**config.mk**
```make
export PLATFORM = asap7
export DESIGN_NAME = cpu_phase_sequencer
export DESIGN_NICKNAME = d
export VERILOG_FILES = /design/src/rtl/cpu_seq_pkg.sv /design/src/rtl/sat_counter.sv /design/src/rtl/cpu_phase_sequencer.sv
export SDC_FILE = /design/constraint.sdc
export NUM_CORES = 1
export LEC_CHECK = 0
export ABC_AREA = 1
export BUFFER_PORTS_ARGS = -buffer_cell BUFx3_ASAP7_75t_R
export CELL_PAD_IN_SITES_DETAIL_PLACEMENT = 2
export CELL_PAD_IN_SITES_GLOBAL_PLACEMENT = 2
export CORE_MARGIN = 2
export CORE_UTILIZATION = 38
export CORNER = TC
export CTS_CLUSTER_SIZE = 12
export DETAILED_ROUTE_END_ITERATION = 12
export PLACE_DENSITY_LB_ADDON = 0.1
export SKIP_LAST_GASP = 1
export SYNTH_ARGS = -nofsm -noshare
export SYNTH_HDL_FRONTEND = slang
export SYNTH_HIERARCHICAL = 1
export SYNTH_MINIMUM_KEEP_SIZE = 0
export SYNTH_SLANG_ARGS = --single-unit
export TNS_END_PERCENT = 100
```
**constraint.sdc**
```tcl
# times in ps, capacitances in fF
create_clock -name i_clk -period 488 [get_ports i_clk]
set_clock_uncertainty 5 [all_clocks]
set_input_delay 24.4 -clock i_clk [delete_from_list [all_inputs] [get_ports i_clk]]
set_output_delay 24.4 -clock i_clk [all_outputs]
set_load 0.5 [all_outputs]
```
**src/rtl/cpu_seq_pkg.sv**
```systemverilog
// cpu_seq_pkg: shared state encoding, default phase indices and default masks
package cpu_seq_pkg;
  typedef enum logic {S_INIT, S_RUN} state_t;
  localparam int PH_FETCH     = 0;
  localparam int PH_GETREGS   = 1;
  localparam int PH_READMEM   = 2;
  localparam int PH_WRITEBACK = 3;
  localparam logic [3:0] DEF_WAIT_MASK = 4'b1101;
  localparam logic [3:0] DEF_SKIP_MASK = 4'b0100;
endpackage

```
**src/rtl/sat_counter.sv**
```systemverilog
// sat_counter: up-counter with synchronous clear that holds at all-ones
module sat_counter #(
  parameter int W = 8
) (
  input  logic         i_clk,
  input  logic         i_rst_n,
  input  logic         i_inc,
  input  logic         i_clr,
  output logic [W-1:0] o_cnt,
  output logic         o_sat
);
  logic [W-1:0] r_cnt;
  assign o_cnt = r_cnt;
  assign o_sat = &r_cnt;
  // clear wins over increment; increment stops once every bit is set
  always_ff @(posedge i_clk or negedge i_rst_n)
    if (!i_rst_n) r_cnt <= '0;
    else if (i_clr) r_cnt <= '0;
    else if (i_inc && !o_sat) r_cnt <= r_cnt + 1'b1;
endmodule

```
**src/rtl/cpu_phase_sequencer.sv**
```systemverilog
// cpu_phase_sequencer: one-hot instruction phase strobes with busy-wait, skip, flush and timeout
module cpu_phase_sequencer
  import cpu_seq_pkg::*;
#(
  parameter int                  N_PHASES  = 4,
  parameter logic [N_PHASES-1:0] WAIT_MASK = N_PHASES'(DEF_WAIT_MASK),
  parameter logic [N_PHASES-1:0] SKIP_MASK = N_PHASES'(DEF_SKIP_MASK),
  parameter int                  CNT_W     = 32,
  parameter int                  TO_W      = 16,
  parameter int                  TIMEOUT   = 0,
  localparam int                 PW        = N_PHASES > 2 ? $clog2(N_PHASES) : 1
) (
  input  logic                i_clk,
  input  logic                i_rst_n,
  input  logic                i_en,
  input  logic                i_busy,
  input  logic                i_skip,
  input  logic                i_flush,
  output logic [N_PHASES-1:0] o_phase_oh,
  output logic [PW-1:0]       o_phase_idx,
  output logic                o_phase_first,
  output logic                o_instr_done,
  output logic                o_timeout_err,
  output logic                o_idle,
  output logic [CNT_W-1:0]    o_retired_cnt,
  output logic [CNT_W-1:0]    o_stall_cnt
);
  localparam logic [TO_W-1:0] TO_LAST = TO_W'(TIMEOUT - 1);
  localparam logic [PW-1:0]   FETCH   = PW'(PH_FETCH);

  // lowest later phase not bypassed by skip; MSB flags that one exists
  function automatic logic [PW:0] f_next(input logic [PW-1:0] p, input logic s);
    logic [PW:0] r;
    r = '0;
    for (int q = N_PHASES - 1; q > 0; q--)
      if (q > int'(p) && !(SKIP_MASK[q] && s)) r = {1'b1, PW'(q)};
    return r;
  endfunction

  state_t           r_state, w_state;
  logic [PW-1:0]    r_phase, w_phase;
  logic             r_first, w_first;
  logic             r_done, w_done;
  logic             r_terr, w_terr;
  logic [CNT_W-1:0] r_retired;
  logic             w_stall_inc, w_tmr_inc, w_tmr_clr;
  logic             w_stall_sat, w_tmr_sat;
  logic [TO_W-1:0]  w_timer;
  logic             w_blk, w_to;
  logic [PW:0]      w_nxt;

  assign w_blk = (r_state == S_RUN) && WAIT_MASK[r_phase] && i_busy;
  assign w_to  = (TIMEOUT != 0) && w_blk && (w_timer == TO_LAST);
  assign w_nxt = f_next(r_phase, i_skip);

  assign o_phase_oh    = (r_state == S_RUN) ? N_PHASES'(1) << r_phase : '0;
  assign o_phase_idx   = r_phase;
  assign o_idle        = (r_state == S_INIT);
  assign o_phase_first = r_first;
  assign o_instr_done  = r_done;
  assign o_timeout_err = r_terr;
  assign o_retired_cnt = r_retired;

  sat_counter #(.W(CNT_W)) u_stall (
    .i_clk  (i_clk),
    .i_rst_n(i_rst_n),
    .i_inc  (w_stall_inc && !w_stall_sat),
    .i_clr  (1'b0),
    .o_cnt  (o_stall_cnt),
    .o_sat  (w_stall_sat)
  );

  sat_counter #(.W(TO_W)) u_timer (
    .i_clk  (i_clk),
    .i_rst_n(i_rst_n),
    .i_inc  (w_tmr_inc && !w_tmr_sat),
    .i_clr  (w_tmr_clr),
    .o_cnt  (w_timer),
    .o_sat  (w_tmr_sat)
  );

  // next state with priority flush > timeout > hold > advance/complete
  always_comb begin
    w_state     = r_state;
    w_phase     = r_phase;
    w_first     = 1'b0;
    w_done      = 1'b0;
    w_terr      = 1'b0;
    w_stall_inc = 1'b0;
    w_tmr_inc   = 1'b0;
    w_tmr_clr   = 1'b0;
    if (r_state == S_INIT) begin
      w_state = i_en ? S_RUN : S_INIT;
      w_first = i_en;
    end else if (i_flush) begin
      w_phase   = FETCH;
      w_first   = 1'b1;
      w_tmr_clr = 1'b1;
    end else if (w_to) begin
      w_phase     = FETCH;
      w_first     = 1'b1;
      w_terr      = 1'b1;
      w_stall_inc = 1'b1;
      w_tmr_clr   = 1'b1;
    end else if (w_blk) begin
      w_stall_inc = 1'b1;
      w_tmr_inc   = 1'b1;
    end else if (w_nxt[PW]) begin
      w_phase   = w_nxt[PW-1:0];
      w_first   = 1'b1;
      w_tmr_clr = 1'b1;
    end else begin
      w_state   = i_en ? S_RUN : S_INIT;
      w_phase   = FETCH;
      w_first   = i_en;
      w_done    = 1'b1;
      w_tmr_clr = 1'b1;
    end
  end

  // state, registered pulses and the wrapping retire counter
  always_ff @(posedge i_clk or negedge i_rst_n)
    if (!i_rst_n) begin
      r_state   <= S_INIT;
      r_phase   <= '0;
      r_first   <= 1'b0;
      r_done    <= 1'b0;
      r_terr    <= 1'b0;
      r_retired <= '0;
    end else begin
      r_state   <= w_state;
      r_phase   <= w_phase;
      r_first   <= w_first;
      r_done    <= w_done;
      r_terr    <= w_terr;
      r_retired <= r_retired + CNT_W'(w_done);
    end
endmodule

```
==> flow_summary.yaml, run 1 <==
die:
  dieArea_um2: 322
  io_pins: 80
  core_um2: 191
  die_x_um: 17.9
  initial_utilization: 0.387
  die_h_um: 17.9
  rows: 51
flow_run:
  drv_cap: 0
pwr:
  ir_drop_v: 0.00161
  switching_share: 0.389
  internal_power_uw: 231
  leakage_uw: 0.0677
  power_uw: 378
  clock_power_share: 0.332
  p_per_area_nw_per_um2: 4300
  p_sw_uw: 147
  comb_power_share: 0.286
  seq_power_share: 0.382
drt:
  drt-total-wl_mm: 1.78
  avgViaCountPerCell: 6.17
  vias: 5107
  drt_pass1_iterations: 4
  ant_nets: 0
  drtIter0Drc: 92
  post-route-drc-count: 0
  wl_per_cell_um: 2.15
sta:
  relSlewSlack: 0.252
  rsz0062_at_grt: "no"
  fin_tns_setup_ps: 0
  drv_slew: 0
  setup_viol: 0
  finalCritPeriodShare: 0.856
  tightest_slew_ps: 239
  fmax_ghz: 2.39
  hold_viol: 2
  holdWs_ps: -1.82
  period_minus_slack_ps: 418
clock_tree:
  clock_path_buffers: 2
  htree_levels: 3
  cts_setup_buffers: 0
  tritoncts: "done"
  clk_latency_ps: 65
  post_cts_resized: 0
  clk_pin_slew_ps: 27
  cts_inserted_buffers: 9
  clockRootBuffer: "BUFx4"
  postCtsHoldBufs: 8
  clkSinkCount: 69
setup_path:
  cp-start-kind: "flip-flop"
  path_class: "reg2reg"
  regToRegSetupSlack_ps: 70
  worstPathRequired_ps: 527
  critPathBufInv: 1
  end_kind: "flip-flop"
  slowest_delay_ps: 85
  critPathArrivalTime_ps: 457
  r2r-end: "u_stall/o_cnt[8]"
  path_cells: "NOR2x2 -> NAND2x2 -> NOR2x2 -> NAND2x2 -> NOR2x1 -> NOR2x1 -> OAI21x1 -> NAND2x2 -> INVx3 -> OAI21x1"
  cp_slowest_cell: "DFFASRHQNx1"
  crit_family: "simple AND/OR/NAND/NOR gates"
  crit_top_cell: "NAND2x2"
  r2r-start: "u_stall/o_cnt[0]"
  path_max_fanout: 26
  rr_worst_depth: 10
min_path:
  holdCritPathClass: "in2async"
final_layout:
  diodes: 0
  layout.nets: 727
  final_cells: 828
  area_delta_synth_final_pct: 19.3
  layout-drive-gt1-share: 0.255
synthesis:
  yosysTopAreaCell: "DFFASRHQNx1"
  yosysTopAreaCellShare: 0.354
  synth.area.top_cells: "DFFASRHQNx1 35%, NOR2x1 12%, NAND2x1 9.1%, NAND3x1 8.5%, OAI21x1 7.3%"
  synth_cell_type_count: 29
  synth.cell_area_um2: 73.9
  synthCells: 568
  yosysMostFrequentCell: "NOR2x1"
  async_flop_share: 1.00
  synth-seq-cells: 69
  ys.flop_type: "DFFASRHQNx1"
  yosys-top-cells-count: "99 x NOR2x1, 88 x INVx1, 77 x NAND2x1"
  synth_seq_area_share: 0.354
  synth.avg_cell_area_um2: 0.130
  yosysWarnings: 33
global_routing:
  grt_usage: 0.0689
  overflow: 0
  grt_max_degree: 70
  grt_pass1_vias: 5290
  grt_pass1_wl_mm: 2.86
run_status:
  violations: "hold timing"
  status: "complete, but fails checks"
placed_design:
  gp_congestion: 0.535
  place_inst: 804
  portBuffers: 78
  place_hpwl_mm: 1.38
registers in the layout, indices dropped and copies added, names as in the netlist:
signal,cells
o_instr_done,1
o_phase_first,1
r_state,1
o_phase_idx,2
o_retired_cnt,32
u_stall/o_cnt,32
cell usage in the layout (no fill, tap or decap), types with 2 or more instances in the layout:
cell / Yosys / final
OR4x1: 2 / 2
NOR3x1: 3 / 3
AOI21x1: 16 / 16
NAND3x2: 2 / 2
AO21x1: 8 / 8
XOR2x2: 25 / 25
NOR2x1: 99 / 99
INVx4: 0 / 3
AND3x1: 14 / 14
DFFASRHQNx1: 69 / 69
INVx3: 2 / 2
OR3x1: 7 / 7
BUFx4: 0 / 9
INVx2: 6 / 6
BUFx2: 11 / 8
NOR3x2: 2 / 2
NAND3x1: 39 / 39
NAND2x2: 5 / 5
NOR2x2: 3 / 3
NAND2x1: 77 / 77
OAI21x1: 46 / 46
AND2x2: 23 / 23
OA21x2: 12 / 12
BUFx8: 0 / 3
TIELOx1: 1 / 3
TIEHIx1: 2 / 69
INVx1: 88 / 88
BUFx3: 2 / 78
worst register-to-register path, stage delays in order (launching register included):
cell,delay (ps)
DFFASRHQNx1,85
NOR2x2,31
NAND2x2,30
NOR2x2,29
NAND2x2,33
NOR2x1,29
NOR2x1,21
OAI21x1,23
NAND2x2,28
INVx3,47
OAI21x1,36
per-stage QoR:
step | util | instance area [um^2] | setup slack, ps | hold slack (ps)
floorplan | - | 76.9 | 100 | -1.76
global placement | 0.448 | 85.7 | 83.8 | 45.7
detailed placement | 0.448 | 85.7 | 72.8 | 46.7
CTS | 0.461 | 88.1 | 70.9 | 4.97
global route | 0.461 | 88.1 | 51.3 | 3.23
finish | 0.461 | 88.1 | 70.1 | -1.82
routing by layer:
metal / vias up / track usage / routed length [um]
M5: 0 / 0.0167 / 47
M3: 149 / 0.154 / 966
M1: 1976 / - / -
M6: 0 / 0 / 0
M2: 2922 / 0.141 / 678
M4: 60 / 0.0194 / 88
M7: - / 0 / 0
cell families (layout without fill, tap and decap cells):
family | after synthesis | in the layout | synth area share
compound gates | 82 | 82 | 0.124
xor+xnor | 26 | 26 | 0.0567
buf+inv | 110 | 199 | 0.0740
flops | 69 | 69 | 0.354
other cells | 3 | 72 | 0.00178
simple gates | 278 | 278 | 0.389
power by group through the flow:
stage / registers [uW] / clock network [uW] / logic, uW
2_1_floorplan: 144 / 0 / 76.9
3_3_place_gp: 148 / 0 / 106
3_5_place_dp: 149 / 0 / 107
4_1_cts: 145 / 128 / 109
5_1_grt: 146 / 133 / 115
6_report: 145 / 126 / 108
layout make-up:
type | count | area [um^2]
Clock buffer | 12 | 1.44
Clock inverter | 4 | 0.365
Inverter | 96 | 4.34
Fill cell | 1303 | 103
Tap cell | 102 | 2.97
Tie cell | 72 | 3.15
Timing Repair Buffer | 87 | 7.55
Sequential cell | 69 | 26.2
Multi-Input combinational cell | 386 | 42.1
how the worst max path moves through the flow:
stage	depth (start not counted)	start	endpoint
4_1_cts	10	u_stall/o_cnt[0]	u_stall/o_cnt[9]
6_report	10	u_stall/o_cnt[0]	u_stall/o_cnt[8]
3_5_place_dp	10	u_stall/o_cnt[0]	u_stall/o_cnt[2]
3_3_place_gp	10	u_stall/o_cnt[0]	u_stall/o_cnt[2]
2_1_floorplan	11	u_stall/o_cnt[0]	u_stall/o_cnt[1]
5_1_grt	10	u_stall/o_cnt[0]	u_stall/o_cnt[11]
(Power assumes the default switching activity.)
==> run 2, diff against run 1 <==
Settings changed: PLACE_DENSITY_LB_ADDON 0.1 to 0.05, TNS_END_PERCENT 100 to not set.
==> run 2 against run 1 <==
The run now ends clean. Core utilization shrank 0.15 points. Sequential share of layout area grew 0.099 points. Clock-buffer cell count shrank 2. Cell count is the same. Setup slack lost 7.3 ps. Flip-flop and latch count is the same. Die area is the same. Via count shrank 0.39%. Critical path depth is the same. First-iteration DRC count shrank 57%. Critical endpoint is now u_stall/o_cnt[9].
==> flow_summary.yaml, run 2 (synthesis results as in run 1) <==
clock_tree:
  cts_inserted_buffers: 9
  clk_latency_ps: 66
  clockRootBuffer: "BUFx4"
  cts_setup_buffers: 0
  htree_levels: 3
  tritoncts: "done"
  clk_pin_slew_ps: 27
  clock_path_buffers: 2
  clkSinkCount: 69
setup_path:
  worstPathRequired_ps: 527
  path_max_fanout: 26
  end_kind: "flip-flop"
  critPathArrivalTime_ps: 464
  path_class: "reg2reg"
  cp-start-kind: "flip-flop"
placed_design:
  place_hpwl_mm: 1.37
  place_ws_ps: 74.2
  gp_congestion: 0.530
  place_inst: 804
  portBuffers: 78
drt:
  avgViaCountPerCell: 6.14
  wl_m2_um: 695
  drt-total-wl_mm: 1.76
  m4_length_um: 89
  routed-wl-m3_um: 930
  drt_pass1_iterations: 3
  wl_per_cell_um: 2.13
  drtIter0Drc: 40
  ant_nets: 0
  vias: 5087
  post-route-drc-count: 0
run_status:
  status: "complete, no violations"
sta:
  rsz0062_at_grt: "no"
  period_minus_slack_ps: 425
  hold_viol: 0
  fmax_ghz: 2.35
  drv_slew: 0
  relSlewSlack: 0.231
  fin_tns_setup_ps: 0
  fin_ws_ps: 62.9
  setup_viol: 0
  tightest_slew_ps: 246
  finalCritPeriodShare: 0.871
final_layout:
  fill_cells: 1289
  layout.nets: 728
  final_cell_mix: "99 x NOR2x1, 88 x INVx1, 78 x BUFx3"
  layout_commonest_cell: "NOR2x1"
  final_cells: 828
  fin_util: 0.459
  diodes: 0
  area_delta_synth_final_pct: 18.9
  layout-drive-gt1-share: 0.255
global_routing:
  grt_usage: 0.0677
  grt_pass1_wl_mm: 2.79
  grt_max_degree: 70
  grt_pass1_vias: 5194
  overflow: 0
die:
  rows: 51
  dieArea_um2: 322
  initial_utilization: 0.387
  die_x_um: 17.9
  io_pins: 80
  core_um2: 191
  die_h_um: 17.9
min_path:
  holdCritPathClass: "in2reg"
flow_run:
  drv_cap: 0
pwr:
  power_uw: 362
  leakage_uw: 0.0673
  ir_drop_v: 0.00125
  p_per_area_nw_per_um2: 4120
-- run 2: cell count changes in the layout (fill, tap and decap cells not counted) --
cell,previous run,this run
INVx3,2,3
BUFx8,3,0
INVx5,1,2
BUFx2,8,10
INVx4,3,2
-- run 2: path summary, 6_finish.rpt --
kind / to / cells after the start / slack [ps] / from
max reg2reg: u_stall/o_cnt[9] / 10 / 63 / u_stall/o_cnt[0]
min in group asynchronous: u_stall/o_cnt[25] / 3 / 16 / i_rst_n
min reg2reg: u_stall/o_cnt[5] / 1 / 64 / u_stall/o_cnt[5]
min: o_phase_first / 4 / 8 / i_en
max in group asynchronous: o_retired_cnt[9] / 3 / 396 / i_rst_n
max: u_stall/o_cnt[9] / 10 / 63 / u_stall/o_cnt[0]
-- run 2: repair_timing --
action | 4_1_cts | 5_1_grt
hold buffers | 8 | 1
resized for setup | 0 | 0
setup endpoints to repair | 0 | 0
endpoints found under the hold margin | 40 | 3
-- run 2: routing by layer --
| layer | part of all wire | vias to the layer above | GRT usage |
|---|---|---|---|
| M7 | 0 | - | 0 |
| M4 | 0.050 | 55 | 0.0205 |
| M3 | 0.53 | 170 | 0.148 |
| M2 | 0.39 | 2885 | 0.139 |
| M1 | - | 1977 | - |
| M5 | 0.027 | 0 | 0.0188 |
| M6 | 0 | 0 | 0 |
-- run 2: cell type report --
cell class                 instances  area [um^2]  area share
timing repair buffer              88         7.63      0.0868
clock buffer                      10        0.991      0.0113
clock inverter                     5        0.452     0.00515
tie                               72         3.15      0.0359
multi-input combinational        386         42.1       0.480
inverter                          96         4.34      0.0495
sequential                        69         26.2       0.298
tap                              102         2.97      0.0339
-- run 2: metrics by stage --
stage / cell area, um^2 / hold slack (ps)
floorplan: 76.9 / -1.76
global placement: 85.7 / 45.8
detailed placement: 85.7 / 46.2
CTS: 87.7 / 3.10
global route: 87.8 / 3.51
finish: 87.8 / 7.70
-- run 2: power breakdown --
| part | switching (uW) | leakage (uW) | internal [uW] |
|---|---|---|---|
| Combinational | 60.6 | 0.0548 | 47.8 |
| Clock | 68.3 | 0.00168 | 40.6 |
| Sequential | 19.3 | 0.0108 | 125 |
| Total | 148 | 0.0673 | 214 |
-- run 2: worst max-delay path, cell delays in order, from the launching register on --
cell and delay [ps]:
DFFASRHQNx1 86, NOR2x2 31, NAND2x2 30, NOR2x2 28, NAND2x2 33, NOR2x1 28
NOR2x1 21, OAI21x1 23, NAND2x2 28, INVx3 45, OAI21x1 28
==> run 3, diff against run 2 <==
Settings changed: CORE_ASPECT_RATIO set to 1.1, CORE_UTILIZATION 38 to 35.
Clock period 488 ps to 389 ps, I/O delays scaled along.
==> run 3 against run 2 <==
Flip-flop and latch count stayed put. Register-to-register slack worse by 43 ps. Power is 32% higher. Largest cell class unchanged. Sequential power is 20% higher. Critical path type unchanged. Worst hold slack worse by 2.6 ps. Setup slack worse by 43 ps. Cell count is 4.0% higher. Core utilization is 1.7 points lower. Non-clock buffer count is 24 higher. Die area is 6.7% higher. Sequential share of layout area is 0.86 points lower.
==> flow_summary.yaml, run 3 (synthesis results as in run 1) <==
sta:
  rsz0062_at_grt: "no"
  fmax_ghz: 2.71
  period_minus_slack_ps: 370
  hold_viol: 0
  fin_tns_setup_ps: 0
  finalCritPeriodShare: 0.950
  drv_slew: 0
  tightest_slew_ps: 242
  setup_viol: 0
  relSlewSlack: 0.243
drt:
  vias: 5255
  wl_per_cell_um: 2.18
  wl_m2_um: 709
  drt-total-wl_mm: 1.88
  m4_length_um: 101
  avgViaCountPerCell: 6.10
  ant_nets: 0
  routed-wl-m3_mm: 1.02
  drt_pass1_iterations: 2
  post-route-drc-count: 0
  drtIter0Drc: 64
global_routing:
  grt_usage: 0.0669
  overflow: 0
  grt_pass1_wl_mm: 2.92
  grt_pass1_vias: 5447
  grt_max_degree: 70
die:
  die_x_um: 17.9
  dieArea_um2: 343
  io_pins: 80
  rows: 55
  die_h_um: 19.2
  initial_utilization: 0.361
  core_um2: 204
setup_path:
  critPathArrivalTime_ps: 413
  worstPathRequired_ps: 432
  cp-start-kind: "flip-flop"
  regToRegSetupSlack_ps: 19
  cp_slowest_cell: "DFFASRHQNx1"
  path_cells: "NOR2x1 -> NAND2x1 -> NOR2x1 -> NAND2x1 -> NOR2x1 -> NOR2x1 -> OAI21x1 -> BUFx6f -> INVx1 -> NAND2x1 -> AOI21x1"
  path_class: "reg2reg"
  crit_family: "simple AND/OR/NAND/NOR gates"
  critPathBufInv: 2
  end_kind: "flip-flop"
  slowest_delay_ps: 73
  crit_top_cell: "NOR2x1"
  path_max_fanout: 31
clock_tree:
  clk_latency_ps: 65
  clkSinkCount: 69
  clock_path_buffers: 2
  htree_levels: 3
  cts_inserted_buffers: 9
  clockRootBuffer: "BUFx4"
  tritoncts: "done"
  clk_pin_slew_ps: 25
pwr:
  p_per_area_nw_per_um2: 5310
  leakage_uw: 0.0719
  ir_drop_v: 0.00170
final_layout:
  layout.nets: 752
  area_delta_synth_final_pct: 22.4
  final_cell_mix: "101 x BUFx3, 99 x NOR2x1, 88 x INVx1"
  diodes: 0
  layout-drive-gt1-share: 0.280
  fill_cells: 1353
  layout_commonest_cell: "BUFx3"
  final_cells: 861
placed_design:
  gp_congestion: 0.539
  place_inst: 835
  portBuffers: 78
  place_hpwl_mm: 1.46
run_status:
  status: "complete, no violations"
min_path:
  holdCritPathClass: "in2reg"
flow_run:
  drv_cap: 0
run 3: cell count changes in the layout (fill, tap and decap cells not counted), sizes merged:
cell / change
BUF: +26
INV: -1
run 3: per-stage QoR:
step	power [uW]	util	hold slack [ps]	setup slack [ps]	instance area [um^2]
after floorplan	277	-	-6.71	1.26	76.9
after global placement	327	0.430	40.8	21.0	87.9
after detailed placement	329	0.430	41.5	11.9	87.9
after CTS	486	0.442	3.09	8.73	90.3
after global routing	499	0.442	2.46	2.46	90.4
final	480	0.442	5.11	19.5	90.4
run 3: path summary, 6_finish.rpt:
path,from,to,cells after the start
worst max-delay path,u_stall/o_cnt[18],u_stall/o_cnt[10],11
worst min-delay path,i_skip,o_phase_idx[0],4
worst max register to register,u_stall/o_cnt[18],u_stall/o_cnt[10],11
worst min register to register,o_retired_cnt[30],o_retired_cnt[30],3
max in group asynchronous,i_rst_n,o_retired_cnt[9],3
min in group asynchronous,i_rst_n,u_stall/o_cnt[1],3
run 3: area by class of cell:
class	count	area, um^2	share of cell area
tap	110	3.21	0.0355
clock inverter	4	0.365	0.00403
multi-input combinational	386	42.1	0.466
clock buffer	12	1.37	0.0152
inverter	96	4.36	0.0482
sequential	69	26.2	0.289
timing repair buffer	112	9.71	0.107
tie	72	3.15	0.0348
run 3: metal layers:
metal | track usage | vias to the layer above | part of all wire
M5 | 0.0168 | 0 | 0.029
M3 | 0.153 | 152 | 0.54
M1 | - | 2026 | -
M6 | 0 | 0 | 0
M4 | 0.0232 | 64 | 0.054
M7 | 0 | - | 0
M2 | 0.130 | 3013 | 0.38
run 3: repair_timing:
item                                    CTS  global route
endpoints found under the hold margin    56            12
endpoints found under the setup margin    0            22
hold buffers                              9             1
setup buffers                             0             0
gates resized for setup                   0             1
run 3: tightest hold or removal path, delay by kind of cell:
kind / cells / cell delay, ps
AND/OR/NAND/NOR: 2 / 41
buffers and inverters: 2 / 31
run 3: report_power, final:
part / leakage [uW] / internal (uW) / total (uW) / switching, uW
logic: 0.0589 / 65.8 / 151 / 84.6
registers: 0.0108 / 157 / 174 / 16.8
clock network: 0.00212 / 68.9 / 155 / 86.3
